### src/rtl/res_deframer.sv
// Response-path deframer: pulls bytes from the response FIFO, hunts for 0xA5 frames and
// presents tag + 64-bit payload with valid/ready. Define RES_DEFRAMER_CSUM_EN to build the XOR checksum check.
module res_deframer #(
  parameter int TIMEOUT_CYCLES = 1024
) (
  input  logic        clk,
  input  logic        rst_n,
  input  logic        almost_empty,
  output logic        rd_en,
  input  logic [7:0]  din,
  output logic        rsp_valid,
  input  logic        rsp_ready,
  output logic [7:0]  rsp_tag,
  output logic [63:0] rsp_data,
  output logic        rsp_err,
  output logic [7:0]  drop_cnt
);

  localparam int CNT_W = $clog2(TIMEOUT_CYCLES + 1);
  localparam logic [7:0] HEADER = 8'hA5;

  typedef enum logic [2:0] {S_HUNT, S_TAG, S_DATA, S_CSUM, S_HOLD} state_t;

  state_t           state, state_nxt;
  logic             in_flight;
  logic [2:0]       idx;
  logic [CNT_W-1:0] idle_cnt;
  logic             in_frame;
  logic             timeout;

  assign in_frame  = (state == S_TAG) || (state == S_DATA) || (state == S_CSUM);
  // Abort on the TIMEOUT_CYCLES-th consecutive cycle with no byte sampled.
  assign timeout   = in_frame && !in_flight && (idle_cnt == CNT_W'(TIMEOUT_CYCLES - 1));
  assign rsp_valid = (state == S_HOLD);

  always_comb begin
    state_nxt = state;
    case (state)
      S_HUNT: if (in_flight && din == HEADER) state_nxt = S_TAG;
      S_TAG:  if (in_flight) state_nxt = S_DATA;
      S_DATA: if (in_flight && idx == 3'd7) state_nxt = S_CSUM;
      S_CSUM: if (in_flight) state_nxt = S_HOLD;
      S_HOLD: if (rsp_ready) state_nxt = S_HUNT;
      default: state_nxt = S_HUNT;
    endcase
    if (timeout) state_nxt = S_HUNT;
  end

  always_ff @(posedge clk or negedge rst_n) begin
    if (!rst_n) begin
      state     <= S_HUNT;
      rd_en     <= 1'b0;
      in_flight <= 1'b0;
      idle_cnt  <= '0;
      drop_cnt  <= 8'h00;
    end else begin
      state     <= state_nxt;
      // One read outstanding at most: the cycle after a strobe is always the sample cycle.
      rd_en     <= !rd_en && (state_nxt != S_HOLD) && !almost_empty;
      in_flight <= rd_en;
      if (timeout || !in_frame || in_flight) idle_cnt <= '0;
      else                                   idle_cnt <= idle_cnt + 1'b1;
      if (timeout && drop_cnt != 8'hFF) drop_cnt <= drop_cnt + 8'd1;
    end
  end

  always_ff @(posedge clk or negedge rst_n) begin
    if (!rst_n) begin
      idx      <= 3'd0;
      rsp_tag  <= 8'h00;
      rsp_data <= 64'd0;
    end else if (in_flight) begin
      case (state)
        S_TAG: begin
          rsp_tag <= din;
          idx     <= 3'd0;
        end
        S_DATA: begin
          rsp_data[8*idx +: 8] <= din;
          idx                  <= idx + 3'd1;
        end
        default: ;
      endcase
    end
  end

`ifdef RES_DEFRAMER_CSUM_EN
  logic [7:0] csum_acc;

  always_ff @(posedge clk or negedge rst_n) begin
    if (!rst_n) begin
      csum_acc <= 8'h00;
      rsp_err  <= 1'b0;
    end else if (in_flight) begin
      case (state)
        S_TAG:   csum_acc <= din;
        S_DATA:  csum_acc <= csum_acc ^ din;
        S_CSUM:  rsp_err  <= (csum_acc != din);
        default: ;
      endcase
    end
  end
`else
  assign rsp_err = 1'b0;
`endif

endmodule

### config.mk
export PLATFORM = ihp-sg13g2
export DESIGN_NAME = res_deframer
export DESIGN_NICKNAME = d
export VERILOG_FILES = /design/src/rtl/res_deframer.sv
export SDC_FILE = /design/constraint.sdc
export NUM_CORES = 1
export LEC_CHECK = 0
export BUFFER_PORTS_ARGS = -buffer_cell sg13g2_buf_4
export CAP_MARGIN = 10
export CORE_MARGIN = 25
export CORE_UTILIZATION = 40
export DETAILED_ROUTE_END_ITERATION = 10
export GPL_TIMING_DRIVEN = 0
export PLACE_DENSITY = 0.74
export SLEW_MARGIN = 20
export SYNTH_ARGS = -nofsm -noshare
export SYNTH_HDL_FRONTEND = slang
export SYNTH_SLANG_ARGS = --single-unit
### constraint.sdc
create_clock -name clk -period 2.8 [get_ports clk]
set_input_delay 0.14 -clock clk [delete_from_list [all_inputs] [get_ports clk]]
set_output_delay 0.14 -clock clk [all_outputs]
set_load 0.02 [all_outputs]
== Yosys cells after proc, flatten, opt, wreduce, memory -nomap -nowiden ==
Index checks and enable logic that the tools add are counted.
Operators by class
  add/subtract/negate cells: 4
  equality and inequality tests: 9
  shift operators: 2
  multiplexer cells: 10
  reduce and logical (&&, ||, !) cells: 20
Operators by type and width (count)
  $bwmux 64: 1
  $shift 8x34->64 const A: 1
  $shiftx 8x34->64: 1
  $neg 6->34: 1
  $mux 3: 6
  $pmux 3 s5: 1
  $add 11x1->11 const B: 1
  $eq 11x10->1 const B: 1
  $mux 11: 1
  $add 8x1->8 const B: 1
  $eq 8x8->1 const B: 1
  $ne 8x8->1 const B: 1
  $logic_and 1x1->1: 7
  $eq 3x2->1 const B: 2
  $eq 3x3->1 const B: 2
  $pmux 3 s2: 1
  $reduce_and 2->1: 3
  $logic_not 1->1: 4
  $logic_or 1x1->1: 4
  $add 3x1->3 const B: 1
  $eq 3x1->1 const B: 1
  $logic_not 3->1: 1
  $ne 3x3->1 const B: 1
  $reduce_bool 2->1: 1
Word-level totals
  register bits: 99
  output and inout port bits: 83
  logic and storage cells: 53

== Logic depth before layout (Yosys ltp) ==
Gate-level depths: netlist (run 1).
  depth in word-level cells: 9
  depth in mapped cells: 7

== Least setup slack after synthesis (run 1) ==
No wires, ideal clock.
  path kind: reg-to-reg
  start: register idle_cnt[0]
  end: register drop_cnt[6]
  library setup time: 0.119 ns
  arrival: 1.077 ns
  required time: 2.681 ns
  slack: 1.604 ns
  cell stages (with the launch flop): 7
  path buffers: 1
  clock period less this slack: 1.196 ns
  cells stage by stage: dfrbpq_1 -> nand4_1 -> nor3_2 -> and3_1 -> buf_8 -> nand4_1 -> mux2_1
On the way
  cells in the longest elaborated chain, start to end: 3
RTL lines
  start: declaration: RTL line 27  | logic [CNT_W-1:0] idle_cnt;
  start signal: assignment: RTL line 62  | else idle_cnt <= idle_cnt + 1'b1;
  $eq 11x10->1: RTL line 33  | assign timeout = in_frame && !in_flight && (idle_cnt == CNT_W'(TIMEOUT_CYCLES - 1));
  $logic_and 1x1->1: RTL line 33
  $logic_and 1x1->1: RTL line 63  | if (timeout && drop_cnt != 8'hFF) drop_cnt <= drop_cnt + 8'd1;
  end signal: assignment: RTL line 63
  end: declaration: RTL line 16  | output logic [7:0] drop_cnt
Every way passes these cells.
A chain may end at the register's enable or synchronous reset.

== Worst setup path in the final report (run 1) ==
  start: register state[0]
  end: register drop_cnt[6]
On the way
  cells in the longest elaborated chain, start to end: 6
  elaborated cells between the ends (all ways): 8
  those cells by class: eq/ne (3); reduce/logical (5)
RTL lines
  start: declaration: RTL line 24  | state_t state, state_nxt;
  start signal: assignment: RTL line 57  | state <= state_nxt;
  $eq 3x1->1 / $eq 3x2->1 (equally long branches): RTL line 31  | assign in_frame = (state == S_TAG) || (state == S_DATA) || (state == S_CSUM);
  $logic_or 1x1->1: RTL line 31
  $logic_or 1x1->1 (*): RTL line 31
  $logic_and 1x1->1 (*) (2 in series): RTL line 33
  $logic_and 1x1->1 (*): RTL line 63
Mark *: on every way between the ends. The rest lies on a longest branch, timed or not.

==> impl_metrics.csv, run 1 <==
group,metric,value,unit
critical_path,worstPathMaxFanout,8,
global_route,gr-total-overflow,0,
power,p_leak,612,nW
sta,final_hold_viol_count,0,
clocking,post_cts_resized,0,
clocking,htree_levels,4,
layout,antennaDiodeCount,0,
critical_path,required,3.02,ns
critical_path,worst_setup_path_start_kind,"flop",
critical_path,setup.worst_path.class,"reg -> reg",
clocking,max-clock-path-buffers,2,
synth,synth-seq-area-share,65.0,%
floorplan,std_cell_rows,35,
floorplan,initial_core_util,41.5,%
sta,clock.fmax,623,MHz
sta,min_period,1.61,ns
sta,finClkSkew,0.0100,ns
critical_path,crit_arrival,1.83,ns
synth,synth.avg_cell_area,24.1,um^2
placement,placed_area,8890,um^2
route,drt_drc_violations_left,0,
floorplan,dieArea,34800,um^2
synth,synth_top_area_share,65.0,%
synth,syn_area,7460,um^2
route,ant_nets,0,
synth,ys_top_cells_by_count,"dfrbpq_1, mux2_1, nor2_1",
layout,finalNetCount,455,
sta,drv_fanout,1,
critical_path,r2r_start,"state[0]",
floorplan,taps,0,
layout,fin_cells,454,
synth,yosys-top-cells-area,"dfrbpq_1, mux2_1, nor2_1, nand2_1, xnor2_1",
global_route,grt_pass1_vias,2969,
layout,fill_cells,924,
power,p_sw,610,uW
synth,synthesis.nets,322,
synth,synth-main-ff-cell,"dfrbpq_1",
outcome,violations,"fanout limit",
sta,setup_viol,0,
outcome,outcome,"finished, violations left",
route,vias,2740,
critical_path,cpPeakStageDelay,0.20,ns
layout,fin_area,9380,um^2
route,drt_iter0_markers,107,
route,dr.pass1.iters,4,
clocking,clk_pin_slew,0.04,ns
sta,setup_slack,1.19,ns
floorplan,core,18000,um^2
critical_path,end_kind,"flop",
worst_hold_path,hold_depth,2,
placement,dp_slack,1.23,ns
sta,worst_slew_pin_slew,0.370,ns
power,p_comb_share,11.7,%
worst_hold_path,hold_end,"rsp_data[24]",
clocking,clk_latency,0.34,ns
critical_path,r2r_end,"drop_cnt[6]",
power,vdd_drop_max,2.07,mV
sta,fin_crit_sh,57.3,%
placement,portBuffers,85,
worst_hold_path,hold_path.class,"in -> reg",
layout,drive_gt1_share,25.8,%
placement,post-dp-hpwl,11800,um
synth,yosys.cell_count.top_type,"dfrbpq_1",
power,power.density,353,nW/um^2
route,post_drt_wl_per_cell,33.6,um
global_route,grt_use_total,5.92,%
synth,synth.distinct_cells,26,
floorplan,io_pins,95,
placement,place_congestion,0.518,
floorplan,die_width,187,um
sta,setup_tns,0,ns
layout,area_growth,25.8,%
clocking,root_buffer,"buf_4",
worst_hold_path,worstHoldStart,"din[0]",
critical_path,worstPathCellList,"buf_8, buf_1, nor2_1, nor3_1, and3_1, buf_8, buf_1, nand4_1, mux2_1",
synth,ys_warn_count,1,
synth,synthCells,310,
global_route,grt_start_max_net_pins,17,
global_route,grt_antenna_before_repair,0,
job,drv_cap,0,
route,wl,15300,um
synth,yosysTopAreaCell,"dfrbpq_1",
power,p_sw_share,18.4,%
global_route,grt_pass1_wl,22300,um
critical_path,r2r_slack,1.19,ns
clocking,cts_tree,"built",
floorplan,die_h,187,um
clocking,cts_sinks,99,
sta,slew_viol_final,0,
critical_path,reg2reg_depth,9,
clocking,cts-buffers-inserted,17,
clocking,postCtsSetupBuffers,0,
power,p_seq_share,64.1,%
power,clock_power_share,24.2,%
layout,register_area,4850,um^2
critical_path,critPathSlowestCell,"nor3_1",
sta,grt_setup_unrepaired,"no",
layout,multiInputGateArea,2400,um^2
route,via_per_inst,6.04,
placement,dp.cells,422,
power,p_int,2.70,mW
sta,maxSlewHeadroom,85.2,%
synth,ys_seq_elements,99,
==> stage by stage <==
step,utilization (%),power (mW),hold slack (ns)
finish,52.2,3.31,0.0344
global route,52.2,3.43,0.00630
CTS,52.2,3.34,0.0302
detailed placement,49.5,2.54,0.225
global placement,48.4,2.52,0.215
floorplan,-,2.32,0.198
==> what timing repair did <==
item | 4_1_cts | 5_1_grt
hold buffers | 2 | 0
endpoints found under the setup margin | 0 | 0
hold endpoints to repair | 2 | 0
==> critical path: cells and delay by family, from the launching register on <==
family,cells,cell delay [ns]
mux,1,0.16
flops,1,0.19
simple gates,4,0.69
buf+inv,4,0.44
==> power by group through the flow <==
stage | logic (mW) | registers [mW] | clock network (mW)
after floorplan | 0.134 | 2.19 | 0
after global placement | 0.376 | 2.14 | 0
after detailed placement | 0.393 | 2.14 | 0
after CTS | 0.396 | 2.12 | 0.821
after global routing | 0.421 | 2.13 | 0.875
final | 0.389 | 2.12 | 0.800
==> placed cells by master (no fill, tap or decap) <==
cell type,count
a21oi_1,6
a221oi_1,1
and3_1,3
and4_1,1
and4_2,1
buf_1,38
buf_4,86
buf_8,18
dfrbpq_1,99
dlygate4sd3_1,2
inv_1,26
mux2_1,71
nand2_1,17
nand2_2,2
nand2b_1,5
nand3_1,7
nand3b_1,1
nand4_1,7
nor2_1,19
nor2_2,7
nor3_1,7
nor3_2,3
nor4_1,2
o21ai_1,11
or3_1,1
tielo,1
xnor2_1,7
xor2_1,5
==> worst max-delay path by stage <==
stage / to / start / slack, ns / cells past startpoint
floorplan: drop_cnt[6] / idle_cnt[0] / 1.60 / 6
finish: drop_cnt[6] / state[0] / 1.19 / 9
CTS: drop_cnt[6] / state[0] / 1.21 / 9
global placement: rsp_data[4] / state[0] / 1.49 / 6
detailed placement: drop_cnt[6] / state[0] / 1.23 / 9
global route: drop_cnt[6] / state[0] / 1.03 / 9
==> kinds of logic after synthesis <==
kind of cell	after synthesis	synth area share (%)
flip-flops	99	65.0
AND/OR/NAND/NOR	83	10.4
multiplexers	71	17.3
buffers and inverters	26	2.65
AO/OA/AOI/OAI	18	2.26
XOR/XNOR	12	2.34
other	1	0.0973
==> sequential cells by signal, summed over array words and instances (netlist names) <==
| register | flops |
|---|---|
| rsp_data | 64 |
| idle_cnt | 11 |
| drop_cnt | 8 |
| rsp_tag | 8 |
| idx | 3 |
| state | 3 |
| in_flight | 1 |
| rd_en | 1 |
==> layer usage <==
layer / share of wire, % / track usage, % / up-vias / wire (um)
Metal1: - / - / 1432 / -
Metal2: 51 / 13.9 / 1292 / 7770
Metal3: 49 / 10.2 / 16 / 7430
Metal4: 0.31 / 0 / 0 / 48
Metal5: 0 / 0 / - / 0
==> area by class of cell <==
| type | instances | area share, % |
|---|---|---|
| clock buffers | 17 | 4.18 |
| flip-flops and latches | 99 | 51.7 |
| tie cells | 1 | 0.0773 |
| plain buffers | 13 | 1.35 |
| repair buffers | 114 | 15.6 |
| multi-input cells | 184 | 25.6 |
| clock inverters | 13 | 0.754 |
| inverters | 13 | 0.754 |
Note: power is estimated with default switching activity, not from simulation.
==> run 2, diff against run 1 <==
- PLACE_DENSITY: 0.74 -> 0.76
- clock period: 2.8 -> 1.4 ns (I/O delays scaled with it)
==> impl_metrics.csv, run 2 (synthesis gave the netlist of run 1 again) <==
group,metric,value,unit
sta,setup_slack,0.120,ns
layout,area_growth,31.4,%
outcome,violations,"fanout limit",
clocking,clk_pin_slew,0.04,ns
placement,dp_slack,-0.192,ns
route,drt_drc_violations_left,0,
layout,largest_register_ffs,64,
layout,drive_gt1_share,28.0,%
power,p_seq_share,63.7,%
sta,setup_tns,0,ns
critical_path,worstPathMaxFanout,8,
floorplan,dieArea,34800,um^2
route,dr.pass1.iters,4,
sta,clock.fmax,781,MHz
clocking,htree_levels,4,
sta,worst_slew_pin_slew,0.276,ns
critical_path,cpPeakStageDelay,0.21,ns
job,drv_cap,0,
power,p_comb_share,12.1,%
critical_path,worst_setup_path_start_kind,"flop",
floorplan,io_pins,95,
critical_path,critPathSlowestCell,"dfrbpq_2",
floorplan,die_width,187,um
clocking,cts-buffers-inserted,17,
layout,antennaDiodeCount,0,
critical_path,crit_family,"simple AND/OR/NAND/NOR gates",
critical_path,worstPathCellList,"nand4_1, buf_2, nor3_2, and3_1, buf_8, buf_8, nand4_1, mux2_1",
power,vdd_drop_max,10.8,mV
route,wl_metal3,7140,um
sta,grt_setup_unrepaired,"no",
worst_hold_path,hold_path.class,"in -> reg",
critical_path,crit_arrival,1.50,ns
floorplan,taps,0,
route,wl_metal2,8230,um
power,p_sw_share,18.6,%
layout,fin_area,9800,um^2
placement,place_congestion,0.531,
route,via_per_inst,5.88,
sta,setup_viol,0,
placement,post-dp-hpwl,11700,um
power,p_sw,1.24,mW
sta,drv_fanout,1,
route,wl,15500,um
sta,slew_viol_final,0,
sta,whs,0.0259,ns
sta,finClkSkew,0.00248,ns
layout,fill_cells,901,
layout,fin_cells,479,
layout,top_regs,"rsp_data: 64 flops, idle_cnt: 11 flops",
floorplan,die_h,187,um
global_route,gr-total-overflow,0,
route,metal4_length,128,um
clocking,root_buffer,"buf_4",
layout,finalNetCount,480,
global_route,grt_pass1_vias,2978,
layout,layout_commonest_cell,"dfrbpq_1",
critical_path,end_kind,"flop",
sta,maxSlewHeadroom,89.0,%
route,vias,2817,
outcome,outcome,"finished, violations left",
power,clock_power_share,24.1,%
clocking,clk_latency,0.34,ns
clocking,cts_tree,"built",
placement,portBuffers,85,
placement,dp.cells,423,
critical_path,cp_num_buf_inv,3,
global_route,grt_pass1_wl,22300,um
floorplan,core,18000,um^2
layout,final_cell_mix,"dfrbpq_1, buf_4, mux2_1",
route,post_drt_wl_per_cell,32.4,um
floorplan,std_cell_rows,35,
clocking,max-clock-path-buffers,2,
placement,placed_area,8900,um^2
global_route,grt_start_max_net_pins,17,
floorplan,initial_core_util,41.5,%
power,p_leak,597,nW
sta,final_hold_viol_count,0,
clocking,cts_sinks,99,
power,power.density,680,nW/um^2
sta,min_period,1.28,ns
critical_path,setup.worst_path.class,"reg -> reg",
layout,largest-register,"rsp_data",
critical_path,required,1.62,ns
global_route,grt_use_total,5.98,%
route,ant_nets,0,
sta,fin_crit_sh,91.4,%
power,p_int,5.43,mW
global_route,grt_antenna_before_repair,0,
route,drt_iter0_markers,154,
## run 2: cell types whose count changed in the layout (fill, tap and decap cells not counted), moves of 4 or more
cell / delta
buf_1: +7
dfrbpq_1: -4
dfrbpq_2: +4
dlygate4sd3_1: +7
buf_8: +9
## run 2: stage by stage
stage / utilization, % / total power, mW
after floorplan: - / 4.65
after global placement: 48.4 / 5.03
after detailed placement: 49.5 / 5.08
after CTS: 53.3 / 6.69
after global routing: 54.5 / 6.89
final: 54.5 / 6.67
## run 2: layout make-up
type                    count  area, um^2  area share (%)
clock buffers              17         392            4.00
plain buffers              13         127            1.30
inverters                  13        70.8           0.722
multi-input cells         184        2410            24.6
tie cells                   1        7.26          0.0740
repair buffers            139        1860            19.0
flip-flops and latches     99        4860            49.5
clock inverters            13        70.8           0.722
## run 2: path summary, 6_finish.rpt
path	start	endpoint	slack [ns]	cells past startpoint
min in group asynchronous	rst_n	state[0]	0.12	2
hold reg to reg	rd_en	in_flight	0.23	0
max in group asynchronous	rst_n	state[2]	0.52	5
hold / removal	din[5]	rsp_data[21]	0.03	2
setup reg to reg	idle_cnt[2]	drop_cnt[6]	0.12	8
setup / recovery	idle_cnt[2]	drop_cnt[6]	0.12	8
## run 2: power by group through the flow
| stage | registers [mW] | clock network, mW | logic [mW] |
|---|---|---|---|
| global route | 4.26 | 1.75 | 0.876 |
| global placement | 4.28 | 0 | 0.746 |
| detailed placement | 4.29 | 0 | 0.786 |
| CTS | 4.25 | 1.64 | 0.807 |
| finish | 4.25 | 1.61 | 0.810 |
| floorplan | 4.38 | 0 | 0.268 |
## run 2: per-layer routing
metal / vias to the layer above / global-route usage [%] / part of all wire [%]
Metal1: 1491 / - / -
Metal4: 0 / 0 / 0.83
Metal3: 35 / 9.90 / 46
Metal5: - / 0 / 0
Metal2: 1291 / 14.5 / 53
## run 2: repair_timing
item                       in CTS  in global routing
setup buffers                   4                 13
hold endpoints to repair       10                  1
resized for setup               5                  6
setup endpoints to repair      32                 46
pin swaps                       6                 11
hold buffers                    8                  1
==> run 3, diff against run 2 <==
- BUFFER_PORTS_ARGS: -buffer_cell sg13g2_buf_4 -> default
- DONT_BUFFER_PORTS: default -> 1
- MAX_ROUTING_LAYER: default -> Metal4
- PLACE_DENSITY: 0.76 -> 0.7
==> impl_metrics.csv, run 3 (synthesis gave the netlist of run 1 again) <==
group,metric,value,unit
floorplan,initial_core_util,41.5,%
sta,worst_slew_pin_slew,0.286,ns
power,p_int,5.23,mW
sta,setup_slack,0.0974,ns
floorplan,taps,0,
sta,clock.fmax,768,MHz
critical_path,crit_arrival,1.52,ns
sta,slew_viol_final,0,
route,dr.pass1.iters,4,
layout,fill_cells,977,
layout,antennaDiodeCount,0,
route,drt_iter0_markers,137,
layout,area_growth,13.4,%
critical_path,r2r_end,"drop_cnt[6]",
critical_path,crit_path_start,"idle_cnt[0]",
sta,maxSlewHeadroom,88.6,%
job,drv_cap,0,
global_route,grt_pass1_wl,20800,um
power,power.density,754,nW/um^2
route,wl_metal2,7750,um
global_route,grt_start_max_net_pins,100,
route,ant_nets,0,
floorplan,die_h,187,um
outcome,violations,"hold timing, fanout limit",
clocking,clk_pin_slew,0.04,ns
power,p_seq_share,69.0,%
clocking,max-clock-path-buffers,2,
power,p_sw,1.14,mW
layout,finalNetCount,378,
clocking,cts_sinks,99,
critical_path,required,1.62,ns
placement,portBuffers,0,
sta,min_period,1.30,ns
layout,final_cell_mix,"dfrbpq_1, mux2_1, buf_8, buf_1, inv_1",
layout,utilization,47.0,%
floorplan,std_cell_rows,35,
placement,post-dp-hpwl,10600,um
critical_path,setup.worst_path.class,"reg -> reg",
layout,layout_commonest_cell,"dfrbpq_1",
layout,largest_register_ffs,64,
floorplan,core,18000,um^2
sta,setup_tns,0,ns
worst_hold_path,hold_path.class,"in -> async",
clocking,root_buffer,"buf_4",
power,clock_power_share,25.1,%
sta,fin_crit_sh,93.0,%
layout,top_regs,"rsp_data: 64 flops, idle_cnt: 11 flops",
critical_path,r2r_slack,0.1,ns
sta,grt_setup_unrepaired,"no",
route,metal4_length,87,um
layout,fin_cells,377,
floorplan,die_width,187,um
placement,dp_slack,-0.189,ns
global_route,gr-total-overflow,0,
power,p_sw_share,17.9,%
route,highest_layer,"Metal4",
route,wl,14600,um
layout,largest-register,"rsp_data",
sta,finClkSkew,0.00841,ns
critical_path,worst_setup_path_start_kind,"flop",
route,drt_drc_violations_left,0,
critical_path,r2r_start,"idle_cnt[0]",
floorplan,dieArea,34800,um^2
sta,drv_fanout,1,
global_route,grt_pass1_vias,2548,
sta,final_hold_viol_count,99,
power,vdd_drop_max,7.68,mV
floorplan,io_pins,95,
route,vias,2405,
route,post_drt_wl_per_cell,38.8,um
global_route,grt_use_total,7.84,%
route,wl_metal3,6780,um
critical_path,reg2reg_depth,7,
global_route,grt_antenna_before_repair,0,
route,via_per_inst,6.38,
sta,setup_viol,0,
clocking,cts_tree,"built",
power,p_leak,653,nW
layout,drive_gt1_share,11.7,%
clocking,htree_levels,4,
sta,whs,-0.161,ns
clocking,clk_latency,0.33,ns
critical_path,worstPathMaxFanout,8,
placement,dp.cells,322,
power,p_comb_share,5.9,%
clocking,cts-buffers-inserted,17,
outcome,outcome,"finished, violations left",
critical_path,end_kind,"flop",
placement,place_congestion,0.629,
## run 3: worst max path at each step
stage,endpoint,cells after the start
2_1_floorplan,drop_cnt[6],6
3_3_place_gp,rsp_data[6],6
3_5_place_dp,drop_cnt[6],9
4_1_cts,drop_cnt[6],9
5_1_grt,rsp_data[32],8
6_report,drop_cnt[6],7
## run 3: power by group through the flow
stage	Combinational (mW)	Sequential (mW)	Clock (mW)
floorplan	0.268	4.38	0
global placement	0.315	4.45	0
detailed placement	0.340	4.45	0
CTS	0.359	4.41	1.64
global route	0.417	4.42	1.74
finish	0.377	4.40	1.60
## run 3: cell type report
type	count	area, um^2	area share, %
tie cells	1	7.26	0.0858
clock buffers	17	392	4.64
flip-flops and latches	99	4850	57.4
inverters	13	70.8	0.837
repair buffers	37	523	6.18
clock inverters	13	70.8	0.837
multi-input cells	184	2410	28.6
plain buffers	13	127	1.50
## run 3: layer usage
metal   vias up  global-route usage (%)
Metal2     1115                    13.9
Metal3       16                    9.21
Metal5        -                       -
Metal4        0                       0
Metal1     1274                       -
## run 3: metrics by stage
stage | power (mW) | area (um^2)
floorplan | 4.65 | 7460
global placement | 4.76 | 7460
CTS | 6.41 | 8190
finish | 6.37 | 8460
global route | 6.58 | 8460
detailed placement | 4.79 | 7550
## run 3: repair_timing
action	in CTS	in global routing
hold buffers	7	3
pin swaps	5	12
hold endpoints to repair	107	102
setup endpoints to repair	43	66
setup buffers	3	12
resized for setup	4	4
## run 3: critical path, cell delays in order, from the launching register on
cell      delay (ns)
dfrbpq_1        0.24
nand4_1         0.18
nor3_2          0.11
and3_1          0.17
buf_8           0.08
buf_8           0.07
nand4_1         0.16
mux2_1          0.17
